**src/rtl/glb_pkg.sv**
```systemverilog
// Shared types and constants for the global-buffer read sequencers.
package glb_pkg;

  typedef enum logic [1:0] {
    IDLE,
    READ,
    DRAIN,
    DONE
  } rd_state_t;

  localparam int GLB_RD_LATENCY = 1;
  localparam int FIFO_DEPTH     = 2;

endpackage

```
**src/rtl/bias_skid_fifo.sv**
```systemverilog
// Small in-order FIFO that absorbs the GLB read latency under stream backpressure.
module bias_skid_fifo
  import glb_pkg::*;
#(
  parameter int DATA_WIDTH = 16
) (
  input  logic                  clk,
  input  logic                  rst,
  input  logic                  push_i,
  input  logic [DATA_WIDTH-1:0] data_i,
  input  logic                  pop_i,
  output logic                  full_o,
  output logic                  empty_o,
  output logic [DATA_WIDTH-1:0] data_o
);

  localparam int PTR_W = $clog2(FIFO_DEPTH);
  localparam int CNT_W = $clog2(FIFO_DEPTH + 1);

  logic [DATA_WIDTH-1:0] mem_q [FIFO_DEPTH];
  logic [PTR_W-1:0]      wr_ptr_q, rd_ptr_q;
  logic [CNT_W-1:0]      count_q;
  logic                  do_push, do_pop;

  assign full_o  = (count_q == CNT_W'(FIFO_DEPTH));
  assign empty_o = (count_q == '0);
  assign data_o  = empty_o ? '0 : mem_q[rd_ptr_q];
  assign do_pop  = pop_i && !empty_o;
  // A pop frees a slot in the same cycle, so a full FIFO may still accept a push.
  assign do_push = push_i && (!full_o || do_pop);

  always_ff @(posedge clk) begin
    if (rst) begin
      wr_ptr_q <= '0;
      rd_ptr_q <= '0;
      count_q  <= '0;
    end else begin
      if (do_push) wr_ptr_q <= wr_ptr_q + PTR_W'(1);
      if (do_pop)  rd_ptr_q <= rd_ptr_q + PTR_W'(1);
      count_q <= count_q + CNT_W'(do_push) - CNT_W'(do_pop);
    end
  end

  always_ff @(posedge clk) begin
    if (do_push) mem_q[wr_ptr_q] <= data_i;
  end

  a_no_overflow: assert property (@(posedge clk) disable iff (rst) !(push_i && full_o && !pop_i));

endmodule

```
**src/rtl/bias_glb_reader.sv**
```systemverilog
// Walks the bias GLB narrow read port for a (base, count) job and streams the biases in order.
module bias_glb_reader
  import glb_pkg::*;
#(
  parameter  int DATA_WIDTH = 16,
  parameter  int MEM_DEPTH  = 16,
  localparam int ADDR_WIDTH = $clog2(MEM_DEPTH)
) (
  input  logic                  clk,
  input  logic                  rst,
  input  logic                  start,
  input  logic [ADDR_WIDTH-1:0] base_addr,
  input  logic [ADDR_WIDTH:0]   num_biases,
  output logic                  busy,
  output logic                  done,
  output logic                  re_b,
  output logic                  we_b,
  output logic [ADDR_WIDTH-1:0] addr_b,
  output logic [DATA_WIDTH-1:0] wdata_b,
  input  logic [DATA_WIDTH-1:0] rdata_b,
  output logic [DATA_WIDTH-1:0] bias_out,
  output logic                  bias_valid,
  input  logic                  bias_ready
);

  rd_state_t                 state_q, state_d;
  logic [ADDR_WIDTH-1:0]     addr_q, addr_d;
  logic [ADDR_WIDTH:0]       rem_q, rem_d;
  logic [GLB_RD_LATENCY-1:0] inflight_q, inflight_d;
  logic                      issue, issue_ok, pop, fifo_full, fifo_empty;

  bias_skid_fifo #(.DATA_WIDTH(DATA_WIDTH)) u_fifo (
    .clk     (clk),
    .rst     (rst),
    .push_i  (inflight_q[GLB_RD_LATENCY-1]),
    .data_i  (rdata_b),
    .pop_i   (pop),
    .full_o  (fifo_full),
    .empty_o (fifo_empty),
    .data_o  (bias_out)
  );

  assign bias_valid = !fifo_empty;
  assign pop        = bias_valid && bias_ready;
  // Occupancy plus in-flight must stay below two unless a pop makes room this cycle.
  assign issue_ok   = (inflight_q[0] ? fifo_empty : !fifo_full) || pop;
  assign busy       = (state_q != IDLE);
  assign re_b       = issue;
  assign addr_b     = issue ? addr_q : '0;
  assign we_b       = 1'b0;
  assign wdata_b    = '0;
  assign inflight_d = GLB_RD_LATENCY'(issue);

  always_ff @(posedge clk) begin
    if (rst) begin
      state_q    <= IDLE;
      addr_q     <= '0;
      rem_q      <= '0;
      inflight_q <= '0;
    end else begin
      state_q    <= state_d;
      addr_q     <= addr_d;
      rem_q      <= rem_d;
      inflight_q <= inflight_d;
    end
  end

  always_comb begin
    state_d = state_q;
    addr_d  = addr_q;
    rem_d   = rem_q;
    issue   = 1'b0;
    done    = 1'b0;
    case (state_q)
      IDLE: begin
        if (start) begin
          addr_d  = base_addr;
          rem_d   = num_biases;
          state_d = (num_biases == '0) ? DONE : READ;
        end
      end
      READ: begin
        if (issue_ok) begin
          issue  = 1'b1;
          addr_d = addr_q + ADDR_WIDTH'(1);
          rem_d  = rem_q - (ADDR_WIDTH+1)'(1);
          if (rem_q == (ADDR_WIDTH+1)'(1)) state_d = DRAIN;
        end
      end
      DRAIN: begin
        // With nothing in flight, the FIFO is empty after this cycle if it is empty now or its last entry pops.
        if (!inflight_q[0] && (fifo_empty || (pop && !fifo_full))) state_d = DONE;
      end
      DONE: begin
        done    = 1'b1;
        state_d = IDLE;
      end
      default: state_d = IDLE;
    endcase
  end

endmodule

```
**config.mk**
```make
export PLATFORM = asap7
export DESIGN_NAME = bias_glb_reader
export DESIGN_NICKNAME = d
export VERILOG_FILES = /design/src/rtl/glb_pkg.sv /design/src/rtl/bias_skid_fifo.sv /design/src/rtl/bias_glb_reader.sv
export SDC_FILE = /design/constraint.sdc
export NUM_CORES = 1
export LEC_CHECK = 0
export BUFFER_PORTS_ARGS = -buffer_cell BUFx2_ASAP7_75t_R
export CAP_MARGIN = 15
export CORE_ASPECT_RATIO = 1.75
export CORE_UTILIZATION = 50
export CORNER = WC
export CTS_CLUSTER_DIAMETER = 15
export CTS_CLUSTER_SIZE = 24
export DETAILED_ROUTE_END_ITERATION = 8
export MAX_ROUTING_LAYER = M5
export PLACE_DENSITY = 0.87
export REMOVE_ABC_BUFFERS = 1
export SLEW_MARGIN = 20
export SYNTH_ARGS = -nofsm -noshare
export SYNTH_HDL_FRONTEND = slang
export SYNTH_SLANG_ARGS = --single-unit
```
**constraint.sdc**
```tcl
# times in ps, capacitances in fF
create_clock -name clk -period 530 [get_ports clk]
set_input_delay 26.5 -clock clk [delete_from_list [all_inputs] [get_ports clk]]
set_output_delay 26.5 -clock clk [all_outputs]
set_load 1 [all_outputs]
```
======== Word-level counts from Yosys, hierarchy flattened ========
Memories as Yosys holds them, arrays and structs flattened. A register that Yosys moved wholly into a read port is not among the register bits.
Cells that the tools add are included.
word-level totals
  register bits after elaboration ......... 16
  memory bits (writable) .................. 32
  memories ................................ 1
memory list
  memory        depth  width  read ports  clocked after memory_dff  write ports  RTL line              RTL
  u_fifo.mem_q  2      16     1           1                         1            bias_skid_fifo.sv:20  logic [DATA_WIDTH-1:0] mem_q [FIFO_DEPTH];
operators by class
  add/subtract/negate cells ............... 6
  equal/unequal tests ..................... 9
  multiplexer cells ....................... 22
  reduce and logical (&&, ||, !) cells .... 18
operators with widths
  kind                                                 number
  2-to-1 mux 16 bit                                    1
  2-to-1 mux 4 bit                                     3
  2-to-1 mux 2 bit                                     5
  2-to-1 mux 5 bit                                     2
  case mux 5 bit (2 select lines)                      1
  2-to-1 mux 1 bit                                     8
  != test 2 bit, second input constant                 4
  case mux 2 bit (4 select lines)                      1
  case mux 4 bit (2 select lines)                      1
  equality test 2 bit, second input constant           3
  equality test 5 x 1 -> 1 bit, second input constant  1
  logical AND 1 bit                                    5
  logical NOT 5 bit                                    1
  subtractor 5 x 1 -> 5 bit, second input constant     1
  adder 4 x 1 -> 4 bit, second input constant          1
  logical NOT 2 bit                                    2
  AND reduction 4 bit                                  1
  nonzero test 2 bit                                   2
  logical NOT 1 bit                                    3
  logical OR 1 bit                                     3
  AND reduction 3 bit                                  1
  adder 1 bit, second input constant                   2
  adder 2 x 1 -> 2 bit                                 1
  equality test 2 x 1 -> 1 bit, second input constant  1
  subtractor 2 x 1 -> 2 bit                            1

======== Depth between registers and ports, before layout ========
  depth after elaboration ................. 8
  mapped depth ............................ 8

======== Cells and area by module ========
Synthesis repeated with hierarchy kept, for this count alone.
unflattened totals
  cells, all modules ...................... 328
  area, all modules ....................... 39.978 um^2
modules (own cells, without submodules)
  module           instances  cells each  area an instance (um^2)  sequential area each (um^2)
  bias_skid_fifo   1          205         26.186                   10.789
  bias_glb_reader  1          123         13.793                   3.499

======== Least setup slack after synthesis ========
Ideal clock, no wire load.
  path kind ............................... flip-flop to flip-flop
  start point ............................. register u_fifo.count_q[1]
  end point ............................... memory u_fifo.mem_q[1][10]
  setup time .............................. 28.2 ps
  arrival time ............................ 328.9 ps
  required time ........................... 501.8 ps
  slack ................................... 172.9 ps
  cell stages (with the launch flop) ...... 8
  path buffers ............................ 2
  clock period less this slack ............ 357.1 ps
  cells stage by stage .................... DFFHQNx1 NOR2x1 AO21x1 OR2x2 BUFx6f BUFx12f NAND2x1 OA21x2
between the ends
  longest elaborated chain between the ends .. 8
  elaborated cells on any way between the ends .. 10
  those cells by class .................... eq/ne: 1; mux: 2; reduce/logical: 7
RTL lines
  element                                     RTL line                                     RTL
  start, declared                             bias_skid_fifo.sv:22                         logic [CNT_W-1:0] count_q;
  start signal, assigned                      bias_skid_fifo.sv:40                         count_q <= count_q + CNT_W'(do_push) - CNT_W'(do_pop);
  logical NOT 2 bit                           bias_skid_fifo.sv:26                         assign empty_o = (count_q == '0);
  logical NOT 1 bit                           bias_skid_fifo.sv:28, bias_glb_reader.sv:43
  logical AND 1 bit                           bias_glb_reader.sv:44                        assign pop = bias_valid && bias_ready;
  logical AND 1 bit                           bias_skid_fifo.sv:28                         assign do_pop = pop_i && !empty_o;
  logical OR 1 bit (*)                        bias_skid_fifo.sv:30                         assign do_push = push_i && (!full_o || do_pop);
  logical AND 1 bit (*)                       bias_skid_fifo.sv:30
  2-to-1 mux 1 bit (*)                        bias_skid_fifo.sv:45                         if (do_push) mem_q[wr_ptr_q] <= data_i;
  2-to-1 mux 1 bit (not written as such) (*)  bias_skid_fifo.sv:45
  end, declared                               bias_skid_fifo.sv:20
Mark *: on every way between the ends. The rest lies on a longest branch, timed or not.

======== Final worst setup path ========
  start point ............................. register state_q[0]
  end point ............................... output addr_b[0]
between the ends
  longest elaborated chain between the ends .. 3
RTL lines
  element                       RTL line               RTL
  start, declared               bias_glb_reader.sv:26  rd_state_t state_q, state_d;
  start signal, assigned        bias_glb_reader.sv:61  state_q <= state_d;
  equality test 2 x 1 -> 1 bit  bias_glb_reader.sv:74  case (state_q)
  2-to-1 mux 1 bit              bias_glb_reader.sv:74
  2-to-1 mux 4 bit              bias_glb_reader.sv:49  assign addr_b = issue ? addr_q : '0;
  end, declared                 bias_glb_reader.sv:18  output logic [ADDR_WIDTH-1:0] addr_b,
No other way between the ends.

==> impl_metrics.env <==
export IMPL_status="completed"
export IMPL_layoutNonFillerInstCount=462
export IMPL_grt_pass1_wl_um=1130
export IMPL_n_antenna_cell=0
export IMPL_yosys_warnings=1
export IMPL_crit_required_ps=503
export IMPL_drt_initial_drc_count=33
export IMPL_start_kind="flop"
export IMPL_vias_per_cell=5.75
export IMPL_synth_top_area_share_pct=36.1
export IMPL_ys_flop_type="DFFHQNx1"
export IMPL_initial_core_util_pct=50.9
export IMPL_fmax_mhz=1970
export IMPL_core_area_um2=77.7
export IMPL_regToRegEndpoint="u_fifo.mem_q[1][7]"
export IMPL_crit_start="state_q[0]"
export IMPL_port_buffers=52
export IMPL_cts_hold_buf=31
export IMPL_grt_util_all_layers_pct=9.04
export IMPL_crit_fanout=13
export IMPL_timing_critical_path_to="addr_b[0]"
export IMPL_grt_max_degree=34
export IMPL_m4_usage_pct=1.91
export IMPL_wl_m4_um=48
export IMPL_synthTopCellsByArea="DFFHQNx1, NAND2x1, OA21x2"
export IMPL_areaGrowthSynthToFinish_pct=14.4
export IMPL_ys_seq_area_share_pct=36.1
export IMPL_cts_buffer_depth=2
export IMPL_rsz0062_at_grt="no"
export IMPL_nets=404
export IMPL_cts_root_buf="BUFx4"
export IMPL_cts_buffers=5
export IMPL_pwr_density_cell_nw_per_um2=8030
export IMPL_synth_cell_types=34
export IMPL_reg2reg_slack_ps=114
export IMPL_wirelength_um=657
export IMPL_wl_m3_um=346
export IMPL_synth_compound_area_share_pct=26.4
export IMPL_worstMarginPinSlew_ps=221
export IMPL_ys_ff_latch=49
export IMPL_fin_total_pwr_uw=363
export IMPL_route_detailed_drc=0
export IMPL_setup_viol=0
export IMPL_dp_cells=417
export IMPL_busiest_layer="M3"
export IMPL_crit_type="flop to primary output"
export IMPL_finalSetupTns_ps=0
export IMPL_synthAdderAreaFrac_pct=0
export IMPL_io_pins=70
export IMPL_postSynthAreaPerCell_um2=0.125
export IMPL_drtAntennaViolNets=0
export IMPL_die_height_um=13.8
export IMPL_grt_use_m3_pct=15.4
export IMPL_m2_usage_pct=13.9
export IMPL_rows=43
export IMPL_die_w_um=8.72
export IMPL_final_common_cell="BUFx2"
export IMPL_grt_pass1_vias=2698
export IMPL_yosys_area_share_simple_pct=20.4
export IMPL_finalHoldViolations=0
export IMPL_hold_path_class="primary input to flop"
export IMPL_cts_resized=0
export IMPL_syn_area_um2=39.5
export IMPL_cts_sink_count=49
export IMPL_vdd_ir_drop_max_mv=2.32
export IMPL_synth_comb_area_leader="compound AO/OA/AOI/OAI gates"
export IMPL_clk_pin_slew_ps=42
export IMPL_fin_crit_ps=508
export IMPL_clock_latency_ps=84
export IMPL_yosysTopAreaCell="DFFHQNx1"
export IMPL_cp_end_kind="primary output"
export IMPL_crit_arrival_ps=482
export IMPL_synth_xor_area_share_pct=0.811
export IMPL_syn_inst=317
export IMPL_cts_tree="built"
export IMPL_drv_cap=0
export IMPL_dp_hpwl_um=457
export IMPL_p_leak_uw=0.511
export IMPL_timing_final_crit_share_pct=95.9
export IMPL_drt_m2_wl_um=239
export IMPL_htree_levels=2
export IMPL_filler_cell_count=391
export IMPL_overflow=0
export IMPL_relSlewSlack_pct=30.9
export IMPL_drt_pass1_iterations=4
export IMPL_r2r_start="u_fifo.count_q[1]"
export IMPL_place_gp_congestion=0.559
export IMPL_die_area_um2=120
export IMPL_clock_skew_ps=5.29
export IMPL_postCtsSetupRepairBufs=0
export IMPL_slew_viol_final=0
export IMPL_avgRoutedWirePerCell_um=1.42
export IMPL_ys_async_sr_fraction_pct=0
export IMPL_final_cell_mix="BUFx2, NAND2x1, DFFHQNx1, OA21x2, INVx1"
export IMPL_vias=2657
export IMPL_drive_gt1_share_pct=46.3
export IMPL_reg2regPathDepth=5
[Yosys cell counts, types with 2 or more instances]
cell and n:
NAND2x1 59, DFFHQNx1 49, BUFx2 40, OA21x2 39, INVx1 24, OA211x2 20, AO21x1 14, AOI21x1 8
NOR2x1 8, BUFx3 6, BUFx6f 5, OR3x1 5, AND2x2 4, AND3x1 4, BUFx12f 4, OAI21x1 4
OR2x2 3, AND4x1 2, AOI211x1 2, AOI221x1 2, XOR2x2 2
[metal layers]
metal | part of all wire, % | up-vias
M2 | 36 | 1388
M7 | 0 | -
M5 | 3.3 | 0
M4 | 7.3 | 35
M6 | 0 | 0
M1 | - | 1114
M3 | 53 | 120
[cell families (layout without fill, tap and decap cells)]
kind of cell	Yosys count	count (layout)
buf+inv	81	124
xor+xnor	2	2
flops	49	49
compound gates	94	94
other cells	1	17
simple gates	90	90
[worst min path at each step]
stage                                to  cells past startpoint  slack, ps   startpoint
floorplan                     addr_q[2]                      1         18          rst
global placement     u_fifo.mem_q[0][6]                      2         71   rdata_b[6]
detailed placement  u_fifo.mem_q[0][14]                      2         71  rdata_b[14]
CTS                  u_fifo.mem_q[1][7]                      3       0.05   rdata_b[7]
global route         u_fifo.mem_q[1][1]                      3        0.1   rdata_b[1]
finish               u_fifo.mem_q[0][4]                      3          3   rdata_b[4]
[critical path, stage by stage (launching register included)]
cell and delay (ps):
DFFHQNx1 120, INVx3 42, NAND2x1 86, OR2x4 88, NOR2x1 20, BUFx2 38
[power by group]
part	switching (uW)	total (uW)	internal (uW)	leakage (uW)
Clock	27.7	59.2	31.5	0.0211
Sequential	29.6	177	147	0.150
Combinational	49.8	128	77.5	0.340
[metrics by stage]
stage | hold slack [ps] | worst slack [ps] | utilization (%) | cell area [um^2]
after floorplan | 17.8 | 109 | - | 35.0
after global placement | 71.1 | 126 | 53.3 | 41.4
after detailed placement | 71.1 | 123 | 53.3 | 41.4
after CTS | 0.0468 | 23.2 | 57.6 | 44.8
after global routing | 0.143 | 3.47 | 58.2 | 45.2
final | 2.92 | 21.6 | 58.2 | 45.2
[area by class of cell]
cell class	count	area, um^2	area share [%]
Clock buffer	7	1.06	2.35
Clock inverter	1	0.0729	0.161
Inverter	26	1.18	2.61
Multi-Input combinational cell	186	18.8	41.6
Sequential cell	49	14.3	31.6
Tap cell	86	2.51	5.54
Tie cell	17	0.744	1.64
Timing Repair Buffer	90	6.56	14.5
[registers in the layout, indices dropped and copies added (netlist names), named ones only]
| register | count |
|---|---|
| u_fifo.rd_ptr_q | 1 |
| u_fifo.wr_ptr_q | 1 |
| addr_q | 4 |
| u_fifo.mem_q | 32 |
| u_fifo.count_q | 2 |
| inflight_q | 1 |
| rem_q | 5 |
| state_q | 2 |
Note: power is estimated with default switching activity, not from simulation.
